===== src/rtl/scumvcontroller_tx_arbiter.sv =====
// Round-robin packet arbiter sharing one UART transmit byte stream among the
// ASC response, STL response and debug/status sources. Whole packets are
// granted, optionally prefixed with a one-byte source tag, and a packet whose
// source stalls for too long mid-packet is aborted.
module scumvcontroller_tx_arbiter #(
    parameter bit          TAG_EN         = 1'b1,
    parameter logic [7:0]  TAG_ASC        = 8'h61,
    parameter logic [7:0]  TAG_STL        = 8'h73,
    parameter logic [7:0]  TAG_DBG        = 8'h64,
    parameter int unsigned TIMEOUT_CYCLES = 100000
) (
    input  logic        clk,
    input  logic        reset_n,
    input  logic [2:0]  src_valid,
    input  logic [23:0] src_data,
    input  logic [2:0]  src_last,
    output logic [2:0]  src_ready,
    output logic [7:0]  tx_data,
    output logic        tx_valid,
    input  logic        tx_ready,
    output logic [2:0]  grant,
    output logic        busy,
    output logic        timeout_err,
    output logic [1:0]  timeout_src,
    input  logic        err_clear
);

    typedef enum logic [1:0] {IDLE, TAG, DATA} state_t;

    // Last stall-counter value tolerated before the packet is aborted.
    localparam logic [23:0] CNT_LAST = 24'(TIMEOUT_CYCLES - 1);

    state_t      state, state_next;
    logic [2:0]  grant_next;
    logic [1:0]  gidx, gidx_next;       // index of the granted source
    logic [1:0]  rr_ptr, rr_next;       // first source considered at next arbitration
    logic [23:0] cnt, cnt_next;         // consecutive source-stall cycles in DATA
    logic        err_next;
    logic [1:0]  tsrc_next;
    logic [1:0]  pick;
    logic        cur_valid;
    logic        cur_last;
    logic [7:0]  cur_data;
    logic [7:0]  tag_byte;

    // First requesting source at or after ptr in cyclic order 0,1,2.
    // Scanning from the farthest offset down lets the nearest hit win.
    function automatic logic [1:0] pick_src(input logic [2:0] req, input logic [1:0] ptr);
        int         s;
        logic [1:0] idx;
        pick_src = ptr;
        for (int k = 2; k >= 0; k--) begin
            s = int'(ptr) + k;
            if (s >= 3) s = s - 3;
            idx = 2'(s);
            if (req[idx]) pick_src = idx;
        end
    endfunction

    function automatic logic [1:0] next_idx(input logic [1:0] g);
        next_idx = (g == 2'd2) ? 2'd0 : g + 2'd1;
    endfunction

    assign pick      = pick_src(src_valid, rr_ptr);
    assign cur_valid = src_valid[gidx];
    assign cur_last  = src_last[gidx];
    assign cur_data  = src_data[{gidx, 3'b000} +: 8];
    assign busy      = (state != IDLE);

    always_comb begin
        case (gidx)
            2'd0:    tag_byte = TAG_ASC;
            2'd1:    tag_byte = TAG_STL;
            default: tag_byte = TAG_DBG;
        endcase
    end

    // Next-state, register updates and the combinational UART/source handshake.
    always_comb begin
        // NOTE: every signal driven here gets a default first, so no path
        // through the case statement can leave one unassigned and infer a latch.
        state_next = state;
        grant_next = grant;
        gidx_next  = gidx;
        rr_next    = rr_ptr;
        cnt_next   = cnt;
        err_next   = timeout_err & ~err_clear;
        tsrc_next  = timeout_src;
        tx_valid   = 1'b0;
        tx_data    = 8'h00;
        src_ready  = 3'b000;

        case (state)
            IDLE: begin
                cnt_next = '0;
                if (|src_valid) begin
                    gidx_next  = pick;
                    grant_next = 3'(3'b001 << pick);
                    state_next = TAG_EN ? TAG : DATA;
                end
            end
            TAG: begin
                tx_valid = 1'b1;
                tx_data  = tag_byte;
                cnt_next = '0;
                if (tx_ready) state_next = DATA;
            end
            DATA: begin
                tx_valid        = cur_valid;
                tx_data         = cur_data;
                src_ready[gidx] = tx_ready;
                if (cur_valid && tx_ready) begin
                    cnt_next = '0;
                    if (cur_last) begin
                        state_next = IDLE;
                        grant_next = 3'b000;
                        rr_next    = next_idx(gidx);
                    end
                end else if (!cur_valid) begin
                    // Only a silent source counts as a stall; UART backpressure does not.
                    if (cnt == CNT_LAST) begin
                        state_next = IDLE;
                        grant_next = 3'b000;
                        rr_next    = next_idx(gidx);
                        cnt_next   = '0;
                        err_next   = 1'b1;
                        tsrc_next  = gidx;
                    end else begin
                        cnt_next = cnt + 24'd1;
                    end
                end
            end
            default: state_next = IDLE;
        endcase
    end

    // State and status registers with synchronous active-low reset.
    always_ff @(posedge clk) begin
        // NOTE: sequential state uses non-blocking assignments so every register
        // samples the pre-edge values, independent of statement order.
        if (!reset_n) begin
            state       <= IDLE;
            grant       <= 3'b000;
            gidx        <= 2'd0;
            rr_ptr      <= 2'd0;
            cnt         <= '0;
            timeout_err <= 1'b0;
            timeout_src <= 2'd0;
        end else begin
            state       <= state_next;
            grant       <= grant_next;
            gidx        <= gidx_next;
            rr_ptr      <= rr_next;
            cnt         <= cnt_next;
            timeout_err <= err_next;
            timeout_src <= tsrc_next;
        end
    end

endmodule


===== config.mk =====
export PLATFORM = ihp-sg13g2
export DESIGN_NAME = scumvcontroller_tx_arbiter
export DESIGN_NICKNAME = d
export VERILOG_FILES = /design/src/rtl/scumvcontroller_tx_arbiter.sv
export SDC_FILE = /design/constraint.sdc
export NUM_CORES = 1
export LEC_CHECK = 0
export BUFFER_PORTS_ARGS = -buffer_cell sg13g2_buf_2
export CELL_PAD_IN_SITES_DETAIL_PLACEMENT = 1
export CELL_PAD_IN_SITES_GLOBAL_PLACEMENT = 1
export CORE_AREA = 30 30 126 129
export DETAILED_ROUTE_END_ITERATION = 6
export DIE_AREA = 0 0 156 159
export HOLD_SLACK_MARGIN = 0.05
export PLACE_DENSITY_LB_ADDON = 0.1
export SLEW_MARGIN = 20
export SYNTH_ARGS = -nofsm -noshare
export SYNTH_HDL_FRONTEND = slang
export SYNTH_SLANG_ARGS = --single-unit

===== constraint.sdc =====
create_clock -name clk -period 4.2 [get_ports clk]
set_input_delay 0.42 -clock clk [delete_from_list [all_inputs] [get_ports clk]]
set_output_delay 0.42 -clock clk [all_outputs]
set_load 0.01 [all_outputs]

-- Word level (Yosys, flattened, before mapping)
Index checks and enable logic that the tools add are counted.
- add/sub/neg operators: 7
- multipliers: 0
- divide/modulo/power cells: 0
- magnitude comparators: 8
- eq/ne operators: 12
- shifts and indexed selects: 2
- mux-type cells: 48
- bitwise operators: 5
- reduce and logical (&&, ||, !) cells: 16
- operators with widths (kind ; count):
    24-bit two-way mux ; 3
    24-bit case mux with 2 select lines ; 1
    2-bit two-way mux ; 17
    24-bit by 1-bit adder with 24-bit output (second input constant) ; 1
    24-bit by 17-bit == test with 1-bit output (second input constant) ; 1
    24-bit by 6-bit indexed part select with 8-bit output ; 1
    3-bit two-way mux ; 6
    8-bit case mux with 2 select lines ; 1
    2-bit by 3-bit less-than comparator with 1-bit output (second input constant) ; 4
    1-bit binary-select mux with 2-bit select ; 5
    1-bit two-way mux ; 10
    5-bit case mux with 2 select lines ; 1
    5-bit AND reduction ; 2
    3-bit != test (second input constant) ; 3
    4-bit AND reduction ; 2
    2-bit nonzero test ; 4
    3-bit by 2-bit >= comparator with 1-bit output (second input constant) ; 2
    2-bit != test (second input constant) ; 3
    2-bit case mux with 3 select lines ; 1
    3-bit case mux with 2 select lines ; 1
    2-bit subtractor (second input constant) ; 3
    2-bit by 1-bit == test with 1-bit output (second input constant) ; 2
    2-bit == test (second input constant) ; 2
    2-bit zero test ; 2
    other kinds (16) ; 20
- bits in registers: 36
- bits in latches: 0
- RAM bits: 0
- memory bits (read-only): 0
- input port bits: 34
- output and inout port bits: 19
- word-level logic and storage cells: 105
- memories kept: 0

-- Longest topological paths before layout
Gate-level depths: netlist (run 1).
- word-level depth: 11
- mapped depth: 8
- gate-level depth less buffers: 6

-- Worst setup path after synthesis (run 1)
Ideal clock, no wire load.
- path kind: reg2reg
- start: register cnt[1]
- end: register cnt[23]
- library setup time: 0.126 ns
- arrival time: 1.256 ns
- required time: 4.074 ns
- slack: 2.818 ns
- stages on the path, launching flop included: 7
- path buffers: 0
- clock period less this slack: 1.382 ns
- path through: dfrbpq_1 > nand4_1 > or3_1 > nor4_2 > nand4_1 > or3_1 > a21oi_1
- word-level cells in the longest chain between the ends: 5
- elaborated cells between the ends (all ways): 6
- classes of those cells: add/sub (1); eq/ne (1); mux (4)
- RTL lines (item ; line ; RTL):
    start: declaration ; 37 ; logic [23:0] cnt, cnt_next;
    start signal: assignment ; 154 ; cnt <= cnt_next;
    24-bit by 1-bit adder with 24-bit output or 24-bit by 17-bit == test with 1-bit output (tied branches) ; 129, 121 ;
    24-bit two-way mux * ; 121 ; if (cnt == CNT_LAST) begin
    24-bit two-way mux * ; 119 ; end else if (!cur_valid) begin
    24-bit two-way mux * ; 112 ; if (cur_valid && tx_ready) begin
    24-bit case mux with 2 select lines * ; 93 ; case (state)
Every way passes the cells marked *; elsewhere a longest branch is shown, timed or not. The select of a mux whose other input is x is not followed.
A chain may end at the register's enable or synchronous reset.

-- Worst setup path in the final report (run 1)
- start: register gidx[0]
- end: output port tx_data[5]
- word-level cells in the longest chain between the ends: 2
- RTL lines (item ; line ; RTL):
    start: declaration ; 35 ; logic [1:0] gidx, gidx_next;
    start signal: assignment ; 152 ; gidx <= gidx_next;
    24-bit by 6-bit indexed part select with 8-bit output ; 67 ; assign cur_data = src_data[{gidx, 3'b000} +: 8];
    8-bit case mux with 2 select lines ; 93 ;
    end: declaration ; 18 ; output logic [7:0] tx_data,
No other way between the ends.

==> results of run 1 <==
-- state kept, by name (all words and copies together) (netlist names) --
name / flops
cnt: 24
gidx: 2
grant: 3
rr_ptr: 2
state: 2
timeout_err: 1
timeout_src: 2
-- where the power goes --
group,switching [uW],internal (uW)
Clock,84.7,81.4
Combinational,43.4,30.9
Sequential,3.75,468
Total,132,581
-- how the worst max path moves through the flow --
stage,from,end,cells after the start
2_1_floorplan,cnt[1]$_SDFFE_PN0P_,cnt[23]$_SDFFE_PN0P_,6
3_3_place_gp,src_valid[0],cnt[18]$_SDFFE_PN0P_,8
3_5_place_dp,src_valid[0],cnt[18]$_SDFFE_PN0P_,8
4_1_cts,gidx[0]$_SDFFE_PN0P_,tx_data[5],6
5_1_grt,gidx[0]$_SDFFE_PN0P_,tx_data[5],6
6_report,gidx[0]$_SDFFE_PN0P_,tx_data[5],6
-- metrics by stage --
stage	cell area [sq um]	util, %
after floorplan	4390	-
after global placement	4860	51.7
after detailed placement	4860	51.7
after CTS	5010	53.4
after global routing	5010	53.4
final	5010	53.4
-- cell families (layout without fill, tap and decap cells) --
logic type                count (synthesis)  in the layout  synth area share, %
muxes                                    15             15                 6.58
and+or+nand+nor                         135            135                 29.0
xor gates and xnor gates                 13             13                 4.56
other                                     1             36                0.176
buffers and inverters                    24             89                 3.69
DFF                                      36             36                 42.7
AOI/OAI and AO/OA                        58             58                 13.3
-- critical path: cells and delay by family (launching register included) --
| kind | cells | cell delay [ps] |
|---|---|---|
| DFF | 1 | 240 |
| buffers and inverters | 3 | 490 |
| and+or+nand+nor | 1 | 240 |
| AOI/OAI and AO/OA | 2 | 280 |
-- synthesized netlist by cell type (all sizes together) --
cell	number
a22oi	6
and3	3
nor2b	5
nor2	36
or3	2
xnor2	8
and2	4
a221oi	1
xor2	5
o21ai	21
a21oi	28
nor3	11
buf	10
nand3b	4
nor4	8
mux2	15
nand2	28
nand3	14
tiehi	1
or2	2
inv	14
nand4	11
or4	1
nand2b	6
dfrbpq	36
a21o	2
-- layer usage --
layer   GRT usage (%)  wire length (um)  vias up
Metal5              0                 6        -
Metal4              0               119        2
Metal3           7.94              3870       29
Metal2           15.1              6000     1011
Metal1              -                 -     1176
-- cell type report --
type / instances / area (sq um)
clock buffers: 9 / 131
flip-flops and latches: 36 / 1760
repair buffers: 62 / 544
multi-input cells: 221 / 2210
tie cells: 36 / 261
clock inverters: 4 / 21.8
fillers: 689 / 4380
inverters: 14 / 76.2
==> metrics.txt, run 1 <==
# TYPE chip_impl_metric gauge
chip_impl_metric{name="final.setup.tns",unit="ps"} 0
chip_impl_metric{name="clock_skew",unit="ps"} 5.22
chip_impl_metric{name="ctsHoldBuffers",unit=""} 0
chip_impl_metric{name="die_width",unit="um"} 156
chip_impl_metric{name="r2r_cells",unit=""} 6
chip_impl_metric{name="synth-seq-cells",unit=""} 36
chip_impl_metric{name="detailedRoute.firstIterationViolations",unit=""} 115
chip_impl_info{name="yosysTopAreaCell",value="dfrbpq_1"} 1
chip_impl_metric{name="gpl.final_weighted_congestion",unit=""} 0.525
chip_impl_metric{name="fp-row-count",unit=""} 26
chip_impl_metric{name="drt-total-wl",unit="um"} 9990
chip_impl_metric{name="clock_tree.buffer_depth",unit=""} 2
chip_impl_info{name="min_to",value="timeout_err$_SDFF_PN0_"} 1
chip_impl_metric{name="syn_area",unit="sq um"} 4140
chip_impl_metric{name="vias_per_cell",unit=""} 5.81
chip_impl_metric{name="r2r_slack",unit="ps"} 2570
chip_impl_metric{name="overall_power_after_layout",unit="uW"} 713
chip_impl_info{name="crit_chain",value="buf_1 > inv_1 > nor2_1 > a22oi_1 > o21ai_1 > buf_2"} 1
chip_impl_metric{name="max_freq",unit="GHz"} 0.530
chip_impl_metric{name="gr_overflow_total",unit=""} 0
chip_impl_metric{name="antenna_violations_before_repair",unit=""} 0
chip_impl_metric{name="fraction_of_layout_instances_using_a_drive_strength_above_1",unit="%"} 16.8
chip_impl_metric{name="initial_core_util",unit="%"} 44.0
chip_impl_metric{name="avgSynthCellArea",unit="sq um"} 14.7
chip_impl_metric{name="cts_buffers",unit=""} 9
chip_impl_metric{name="total_leakage_power",unit="uW"} 0.253
chip_impl_metric{name="layout.cells.non_filler",unit=""} 382
chip_impl_metric{name="worstPathArrival",unit="ps"} 1470
chip_impl_metric{name="overall_global_routing_usage",unit="%"} 5.58
chip_impl_metric{name="grt_pass1_wl",unit="um"} 15500
chip_impl_metric{name="worst_hold_slack",unit="ps"} 306
chip_impl_metric{name="detailroute.via_count",unit=""} 2218
chip_impl_metric{name="synth-warning-count",unit=""} 1
chip_impl_metric{name="detail_route.drc_violations",unit=""} 0
chip_impl_metric{name="io_buffer_count",unit=""} 52
chip_impl_metric{name="cts.repair.resized",unit=""} 0
chip_impl_info{name="crit_path_end_kind",value="output pin"} 1
chip_impl_metric{name="timing.final.ws_setup",unit="ps"} 2310
chip_impl_metric{name="placeableCoreArea",unit="sq um"} 9390
chip_impl_metric{name="grt_start_max_net_pins",unit=""} 9
chip_impl_metric{name="num_antenna_cells",unit=""} 0
chip_impl_metric{name="post-dp-hpwl",unit="um"} 8030
chip_impl_info{name="cts_tree",value="done"} 1
chip_impl_metric{name="finalNetCount",unit=""} 414
chip_impl_metric{name="synth_seq_area_share",unit="%"} 42.7
chip_impl_metric{name="synth_cell_types",unit=""} 30
chip_impl_metric{name="p_per_area",unit="nW/um^2"} 142
chip_impl_metric{name="synthesis.instances",unit=""} 282
chip_impl_metric{name="worst-path-max-fanout",unit=""} 8
chip_impl_metric{name="worst-endpoint-required",unit="ps"} 3780
chip_impl_metric{name="dp_slack",unit="ps"} 2480
chip_impl_info{name="cts_root_buffer",value="buf_4"} 1
chip_impl_info{name="most_frequent_standard_cell_in_the_layout_excluding_fill_and_tap_cells",value="buf_2"} 1
chip_impl_metric{name="fanout_violations",unit=""} 0
chip_impl_info{name="worst_setup_path_start_kind",value="register"} 1
chip_impl_metric{name="final_antenna_net_count",unit=""} 0
chip_impl_metric{name="worst_slew_pin_slew",unit="ps"} 410
chip_impl_metric{name="clock_tree.htree_level_count",unit=""} 3
chip_impl_metric{name="post-cts-setup-buffer-count",unit=""} 0
chip_impl_info{name="run_status",value="finished clean"} 1
chip_impl_info{name="rsz0062_at_grt",value="no"} 1
chip_impl_info{name="critical_path.reg2reg.startpoint",value="cnt[8]$_SDFFE_PN0P_"} 1
chip_impl_metric{name="pin_count",unit=""} 53
chip_impl_info{name="worst_hold_launch",value="timeout_err$_SDFF_PN0_"} 1
chip_impl_metric{name="timing.final.crit_period",unit="ps"} 1890
chip_impl_metric{name="first_global_vias",unit=""} 2311
chip_impl_metric{name="routedWlPerCell",unit="um"} 26.2
chip_impl_metric{name="layout_worst_path_cycle_share",unit="%"} 44.9
chip_impl_metric{name="critPathMaxStageDelay",unit="ps"} 240
chip_impl_info{name="top_library_cells_by_usage_in_the_layout_fill_and_taps_aside",value="buf_2 (52), nor2_1 (36), dfrbpq_1 (36), tiehi (36)"} 1
chip_impl_metric{name="final_max_tran_viols",unit=""} 0
chip_impl_metric{name="nWellTaps",unit=""} 0
chip_impl_metric{name="max-cap-violations",unit=""} 0
chip_impl_info{name="worstReg2RegEnd",value="cnt[23]$_SDFFE_PN0P_"} 1
chip_impl_info{name="critical-path-slowest-cell",value="dfrbpq_1"} 1
chip_impl_metric{name="synth_top_area_share",unit="%"} 42.7
chip_impl_metric{name="cts.sinks",unit=""} 36
chip_impl_metric{name="drt_pass1_iterations",unit=""} 4
chip_impl_metric{name="clkLatencyLatePin",unit="ps"} 230
chip_impl_metric{name="place_inst",unit=""} 369
chip_impl_metric{name="finalSetupViolCount",unit=""} 0
chip_impl_metric{name="final-hold-violation-count",unit=""} 0
chip_impl_metric{name="timing.hold.worst_path_depth",unit=""} 2
chip_impl_metric{name="worst_ir_drop_vdd",unit="uV"} 2310
chip_impl_metric{name="synthToLayoutAreaGrowth",unit="%"} 21.1
chip_impl_metric{name="clkTransAtPathRegs",unit="ps"} 40
chip_impl_metric{name="die_height",unit="um"} 159
chip_impl_info{name="synth.top_cells.by_area",value="dfrbpq_1 (43%), mux2_1 (6.6%), nor2_1 (6.3%), a21oi_1 (6.1%), nand2_1 (4.9%)"} 1
chip_impl_info{name="category_of_the_most_critical_setup_path",value="register to output pin"} 1
chip_impl_info{name="worstHoldPathType",value="register to register"} 1
chip_impl_metric{name="die_area",unit="sq um"} 24800
chip_impl_metric{name="slew-limit-headroom",unit="%"} 83.7
No activity file was read; power rests on OpenSTA's default activity.
==> run 2: changes to the inputs <==
- CORE_AREA: 30 30 126 129 -> 30 30 130 133
- DIE_AREA: 0 0 156 159 -> 0 0 160 163
- clock period: 4.2 -> 1.9 ns (I/O delays scaled with it)
==> metrics.txt, run 2 (synthesis gave the netlist of run 1 again) <==
# TYPE chip_impl_metric gauge
chip_impl_info{name="run_status",value="finished clean"} 1
chip_impl_info{name="cts_tree",value="done"} 1
chip_impl_metric{name="post-cts-setup-buffer-count",unit=""} 0
chip_impl_info{name="largest_register",value="cnt"} 1
chip_impl_metric{name="die_area",unit="sq um"} 26100
chip_impl_metric{name="antenna_violations_before_repair",unit=""} 0
chip_impl_metric{name="max-cap-violations",unit=""} 0
chip_impl_metric{name="grt_start_max_net_pins",unit=""} 9
chip_impl_info{name="worstHoldPathType",value="primary input to register"} 1
chip_impl_metric{name="layout.cells.non_filler",unit=""} 387
chip_impl_metric{name="worst_ir_drop_vdd",unit="uV"} 3150
chip_impl_metric{name="drt-total-wl",unit="um"} 9790
chip_impl_metric{name="io_buffer_count",unit=""} 52
chip_impl_metric{name="final_antenna_net_count",unit=""} 0
chip_impl_metric{name="final.setup.tns",unit="ps"} 0
chip_impl_metric{name="timing.final.ws_setup",unit="ps"} 266
chip_impl_metric{name="final_max_tran_viols",unit=""} 0
chip_impl_metric{name="timing.hold.worst_path_depth",unit=""} 3
chip_impl_metric{name="first_global_vias",unit=""} 2333
chip_impl_metric{name="gpl.final_weighted_congestion",unit=""} 0.533
chip_impl_metric{name="post-dp-hpwl",unit="um"} 8000
chip_impl_metric{name="max_freq",unit="GHz"} 0.612
chip_impl_info{name="crit_path_end_kind",value="output pin"} 1
chip_impl_metric{name="worstPathArrival",unit="ps"} 1440
chip_impl_metric{name="initial_core_util",unit="%"} 40.8
chip_impl_info{name="rsz0062_at_grt",value="no"} 1
chip_impl_metric{name="cts.sinks",unit=""} 36
chip_impl_metric{name="post-route-util",unit="%"} 49.8
chip_impl_metric{name="slew-limit-headroom",unit="%"} 86.9
chip_impl_metric{name="cts_buffers",unit=""} 9
chip_impl_metric{name="cts.repair.resized",unit=""} 0
chip_impl_metric{name="fanout_violations",unit=""} 0
chip_impl_metric{name="gr_overflow_total",unit=""} 0
chip_impl_info{name="most_frequent_standard_cell_in_the_layout_excluding_fill_and_tap_cells",value="buf_2"} 1
chip_impl_metric{name="layout_worst_path_cycle_share",unit="%"} 86.0
chip_impl_metric{name="r2r_slack",unit="ps"} 300
chip_impl_metric{name="finalNetCount",unit=""} 419
chip_impl_metric{name="die_width",unit="um"} 160
chip_impl_metric{name="p_per_area",unit="nW/um^2"} 311
chip_impl_metric{name="vias_per_cell",unit=""} 5.59
chip_impl_metric{name="swShare",unit="%"} 18.2
chip_impl_metric{name="die_height",unit="um"} 163
chip_impl_metric{name="grt_pass1_wl",unit="um"} 15600
chip_impl_metric{name="r2r_cells",unit=""} 6
chip_impl_metric{name="largest_register_ff_count",unit=""} 24
chip_impl_metric{name="power.sequential.fraction",unit="%"} 66.5
chip_impl_metric{name="worst-endpoint-required",unit="ps"} 1710
chip_impl_metric{name="clkLatencyLatePin",unit="ps"} 230
chip_impl_metric{name="timing.final.crit_period",unit="ps"} 1630
chip_impl_metric{name="total_switching_power",unit="uW"} 287
chip_impl_metric{name="synthToLayoutAreaGrowth",unit="%"} 22.0
chip_impl_info{name="top_library_cells_by_usage_in_the_layout_fill_and_taps_aside",value="buf_2 (52), nor2_1 (36), dfrbpq_1 (36), tiehi (36)"} 1
chip_impl_metric{name="detail_route.drc_violations",unit=""} 0
chip_impl_metric{name="clock_skew",unit="ps"} 4.27
chip_impl_metric{name="total_leakage_power",unit="uW"} 0.295
chip_impl_metric{name="drt_pass1_iterations",unit=""} 4
chip_impl_metric{name="clock_tree.buffer_depth",unit=""} 2
chip_impl_metric{name="place_inst",unit=""} 374
chip_impl_metric{name="power.internal",unit="uW"} 1280
chip_impl_metric{name="pin_count",unit=""} 53
chip_impl_metric{name="clock_tree.htree_level_count",unit=""} 3
chip_impl_info{name="category_of_the_most_critical_setup_path",value="register to output pin"} 1
chip_impl_info{name="biggestRegsByFlops",value="cnt (24), grant (3)"} 1
chip_impl_metric{name="worst_slew_pin_slew",unit="ps"} 328
chip_impl_metric{name="final-hold-violation-count",unit=""} 0
chip_impl_metric{name="fp-row-count",unit=""} 27
chip_impl_metric{name="clockPowerShare",unit="%"} 23.2
chip_impl_metric{name="overall_global_routing_usage",unit="%"} 5.34
chip_impl_metric{name="clkTransAtPathRegs",unit="ps"} 40
chip_impl_metric{name="overall_power_after_layout",unit="uW"} 1570
chip_impl_metric{name="fraction_of_layout_instances_using_a_drive_strength_above_1",unit="%"} 16.5
chip_impl_metric{name="finalSetupViolCount",unit=""} 0
chip_impl_metric{name="nWellTaps",unit=""} 0
chip_impl_metric{name="detailedRoute.firstIterationViolations",unit=""} 152
chip_impl_metric{name="worst-path-max-fanout",unit=""} 8
chip_impl_metric{name="placeableCoreArea",unit="sq um"} 10100
chip_impl_metric{name="power.combinational.fraction",unit="%"} 10.4
chip_impl_metric{name="detailroute.via_count",unit=""} 2164
chip_impl_metric{name="routedWlPerCell",unit="um"} 25.3
chip_impl_info{name="worst_setup_path_start_kind",value="register"} 1
chip_impl_metric{name="num_antenna_cells",unit=""} 0
chip_impl_info{name="cts_root_buffer",value="buf_4"} 1
chip_impl_metric{name="ctsHoldBuffers",unit=""} 0
chip_impl_metric{name="dp_slack",unit="ps"} 341
[run 2: path summary, 6_finish.rpt]
| path | start | endpoint |
|---|---|---|
| setup / recovery | gidx[1]$_SDFFE_PN0P_ | tx_data[2] |
| hold / removal | err_clear | timeout_err$_SDFF_PN0_ |
| setup reg to reg | cnt[0]$_SDFFE_PN0P_ | cnt[23]$_SDFFE_PN0P_ |
| hold reg to reg | timeout_src[0]$_SDFFE_PN0P_ | timeout_src[0]$_SDFFE_PN0P_ |
[run 2: area by class of cell]
class                      instances  area (sq um)
clock buffer                       9           131
clock inverter                     4          21.8
fill                             762          5090
inverter                          14          76.2
multi-input combinational        221          2210
sequential                        36          1760
tie                               36           261
timing repair buffer              67           581
[run 2: power groups by stage]
stage / Combinational [uW] / Clock [uW] / Sequential, uW
after CTS: 164 / 383 / 1040
after detailed placement: 164 / 0 / 1060
after global placement: 161 / 0 / 1060
final: 163 / 364 / 1040
after floorplan: 95.9 / 0 / 1050
after global routing: 183 / 418 / 1040
[run 2: stage by stage]
step / cell area (sq um) / hold WS, ps
after floorplan: 4390 / 277
after global placement: 4890 / 286
after detailed placement: 4890 / 295
after CTS: 5050 / 147
after global routing: 5050 / 163
final: 5050 / 165
[run 2: critical path: stages (launching register included)]
cell and delay (ps):
dfrbpq_1 240, buf_1 170, buf_1 200, nor2_1 260
a22oi_1 130, o21ai_1 100, buf_2 120
[run 2: metal layers]
metal   vias up  routed length [um]  GRT usage (%)
Metal5        -                   0              0
Metal4        0                 156              0
Metal3       20                3680           7.50
Metal2      954                5950           14.8
Metal1     1190                   -              -
==> run 3: changes to the inputs <==
- CAP_MARGIN: unset -> 20
- CORE_AREA: 30 30 130 133 -> 30 30 126 129
- DIE_AREA: 0 0 160 163 -> 0 0 156 159
- GPL_TIMING_DRIVEN: unset -> 0
- clock period: 1.9 -> 1.95 ns (I/O delays scaled with it)
==> metrics.txt, run 3 (synthesis gave the netlist of run 1 again) <==
# TYPE chip_impl_metric gauge
chip_impl_metric{name="final-hold-violation-count",unit=""} 0
chip_impl_metric{name="antenna_violations_before_repair",unit=""} 0
chip_impl_info{name="run_status",value="finished clean"} 1
chip_impl_metric{name="swShare",unit="%"} 19.3
chip_impl_metric{name="worst_slew_pin_slew",unit="ps"} 478
chip_impl_info{name="cts_tree",value="done"} 1
chip_impl_metric{name="final_antenna_net_count",unit=""} 0
chip_impl_metric{name="final_max_tran_viols",unit=""} 0
chip_impl_metric{name="clock_tree.htree_level_count",unit=""} 3
chip_impl_metric{name="pin_count",unit=""} 53
chip_impl_metric{name="max-cap-violations",unit=""} 0
chip_impl_metric{name="initial_core_util",unit="%"} 44.0
chip_impl_metric{name="detailedRoute.firstIterationViolations",unit=""} 168
chip_impl_metric{name="finalSetupViolCount",unit=""} 0
chip_impl_metric{name="worstPathArrival",unit="ps"} 1900
chip_impl_metric{name="cts_buffers",unit=""} 9
chip_impl_metric{name="grt_pass1_wl",unit="um"} 16300
chip_impl_metric{name="die_height",unit="um"} 159
chip_impl_metric{name="die_area",unit="sq um"} 24800
chip_impl_metric{name="worst_ir_drop_vdd",unit="uV"} 1690
chip_impl_metric{name="power.internal",unit="uW"} 1250
chip_impl_info{name="worst_setup_path_start_kind",value="register"} 1
chip_impl_metric{name="timing.final.crit_period",unit="ps"} 1790
chip_impl_info{name="min_to",value="timeout_err$_SDFF_PN0_"} 1
chip_impl_info{name="worstHoldPathType",value="primary input to register"} 1
chip_impl_info{name="category_of_the_most_critical_setup_path",value="register to register"} 1
chip_impl_metric{name="total_switching_power",unit="uW"} 300
chip_impl_metric{name="nWellTaps",unit=""} 0
chip_impl_metric{name="gr_overflow_total",unit=""} 0
chip_impl_metric{name="largest_register_ff_count",unit=""} 24
chip_impl_metric{name="final.setup.tns",unit="ps"} 0
chip_impl_metric{name="fp-row-count",unit=""} 26
chip_impl_info{name="rsz0062_at_grt",value="no"} 1
chip_impl_metric{name="cts.sinks",unit=""} 36
chip_impl_info{name="cts_root_buffer",value="buf_4"} 1
chip_impl_metric{name="post-route-util",unit="%"} 54.3
chip_impl_metric{name="drt_pass1_iterations",unit=""} 4
chip_impl_metric{name="grt_start_max_net_pins",unit=""} 9
chip_impl_info{name="top_library_cells_by_usage_in_the_layout_fill_and_taps_aside",value="buf_2 (56), nor2_1 (36), dfrbpq_1 (36), tiehi (36)"} 1
chip_impl_metric{name="clock_skew",unit="ps"} 9.08
chip_impl_metric{name="io_buffer_count",unit=""} 52
chip_impl_metric{name="clkTransAtPathRegs",unit="ps"} 50
chip_impl_metric{name="r2r_cells",unit=""} 10
chip_impl_metric{name="vias_per_cell",unit=""} 5.93
chip_impl_metric{name="max_freq",unit="GHz"} 0.558
chip_impl_metric{name="finalNetCount",unit=""} 425
chip_impl_info{name="crit_path_end_kind",value="register"} 1
chip_impl_metric{name="worst-path-max-fanout",unit=""} 8
chip_impl_metric{name="drt-total-wl",unit="um"} 10600
chip_impl_metric{name="routedWlPerCell",unit="um"} 27.1
chip_impl_metric{name="critPathMaxStageDelay",unit="ps"} 220
chip_impl_metric{name="timing.hold.worst_path_depth",unit=""} 3
chip_impl_metric{name="p_per_area",unit="nW/um^2"} 305
chip_impl_info{name="crit_top_cell",value="buf_2"} 1
chip_impl_metric{name="first_global_vias",unit=""} 2376
chip_impl_info{name="largest_register",value="cnt"} 1
chip_impl_metric{name="num_antenna_cells",unit=""} 0
chip_impl_metric{name="fraction_of_layout_instances_using_a_drive_strength_above_1",unit="%"} 17.3
chip_impl_metric{name="ctsHoldBuffers",unit=""} 0
chip_impl_metric{name="overall_global_routing_usage",unit="%"} 5.87
chip_impl_metric{name="total_leakage_power",unit="uW"} 0.245
chip_impl_metric{name="worst_hold_slack",unit="ps"} 183
chip_impl_metric{name="detail_route.drc_violations",unit=""} 0
chip_impl_metric{name="clock_tree.buffer_depth",unit=""} 2
chip_impl_info{name="crit_chain",value="buf_2 > buf_1 > mux2_1 > a221oi_1 > nand2b_1 > buf_2 > buf_2 > nand4_1 > xor2_1 > nor2_1"} 1
chip_impl_metric{name="clockPowerShare",unit="%"} 23.7
chip_impl_info{name="most_frequent_standard_cell_in_the_layout_excluding_fill_and_tap_cells",value="buf_2"} 1
chip_impl_metric{name="placeableCoreArea",unit="sq um"} 9390
chip_impl_info{name="critical_path.reg2reg.startpoint",value="gidx[1]$_SDFFE_PN0P_"} 1
chip_impl_metric{name="power.combinational.fraction",unit="%"} 11.1
chip_impl_metric{name="worst-endpoint-required",unit="ps"} 2060
chip_impl_metric{name="layout_worst_path_cycle_share",unit="%"} 91.9
chip_impl_metric{name="r2r_slack",unit="ps"} 160
chip_impl_metric{name="detailroute.via_count",unit=""} 2330
chip_impl_metric{name="clkLatencyLatePin",unit="ps"} 230
chip_impl_metric{name="fanout_violations",unit=""} 0
chip_impl_metric{name="slew-limit-headroom",unit="%"} 81.0
chip_impl_metric{name="die_width",unit="um"} 156
chip_impl_info{name="biggestRegsByFlops",value="cnt (24), grant (3)"} 1
chip_impl_metric{name="gpl.final_weighted_congestion",unit=""} 0.526
chip_impl_info{name="worst_hold_launch",value="err_clear"} 1
chip_impl_metric{name="synthToLayoutAreaGrowth",unit="%"} 23.3
chip_impl_metric{name="power.sequential.fraction",unit="%"} 65.2
chip_impl_metric{name="post-dp-hpwl",unit="um"} 8460
chip_impl_info{name="critical-path-slowest-cell",value="mux2_1"} 1
chip_impl_info{name="worstReg2RegEnd",value="cnt[6]$_SDFFE_PN0P_"} 1
run 3: layer usage:
metal,track usage [%],wire (um)
Metal3,8.19,4030
Metal5,0,0
Metal4,0,116
Metal2,16.1,6490
run 3: worst max-delay path by stage:
stage                    startpoint              endpoint  slack (ps)  depth (start not counted)
2_1_floorplan   cnt[1]$_SDFFE_PN0P_  cnt[23]$_SDFFE_PN0P_         570                          6
3_3_place_gp    cnt[0]$_SDFFE_PN0P_   cnt[7]$_SDFFE_PN0P_         200                          6
3_5_place_dp   gidx[1]$_SDFFE_PN0P_   cnt[7]$_SDFFE_PN0P_          90                          9
4_1_cts        gidx[1]$_SDFFE_PN0P_   cnt[7]$_SDFFE_PN0P_          70                          9
5_1_grt        gidx[1]$_SDFFE_PN0P_   cnt[9]$_SDFFE_PN0P_          20                         10
6_report       gidx[1]$_SDFFE_PN0P_   cnt[6]$_SDFFE_PN0P_         160                         10
run 3: worst max-delay path, delay by kind of cell, from the launching register on:
kind / cells / cell delay [ps]
DFF: 1 / 180
AOI/OAI and AO/OA: 1 / 210
xor gates and xnor gates: 1 / 120
and+or+nand+nor: 3 / 390
muxes: 1 / 220
buffers and inverters: 4 / 550
run 3: cell type report:
| type | count | area, sq um |
|---|---|---|
| tie | 36 | 261 |
| clock buffer | 9 | 131 |
| sequential | 36 | 1760 |
| clock inverter | 4 | 21.8 |
| fill | 685 | 4290 |
| timing repair buffer | 63 | 555 |
| inverter | 14 | 76.2 |
| buffer | 10 | 76.2 |
| multi-input combinational | 221 | 2210 |
run 3: power by group through the flow:
stage | combinational [uW] | clock, uW | sequential, uW
floorplan | 93.4 | 0 | 1030
detailed placement | 170 | 0 | 1030
CTS | 171 | 380 | 1010
global route | 191 | 404 | 1010
global placement | 161 | 0 | 1030
finish | 173 | 369 | 1010
run 3: through the flow:
step | power [uW] | setup WS (ps) | instance area, sq um | cells
final | 1560 | 158 | 5100 | 393
after global routing | 1610 | 22.7 | 5100 | 393
after CTS | 1560 | 67.5 | 5090 | 392
after detailed placement | 1200 | 90.7 | 4930 | 379
after global placement | 1190 | 203 | 4860 | 369
after floorplan | 1120 | 568 | 4390 | 317
run 3: timing repair:
action | CTS | global route
setup endpoints to repair | 0 | 7
gates resized for setup | 0 | 1
setup buffers | 0 | 1
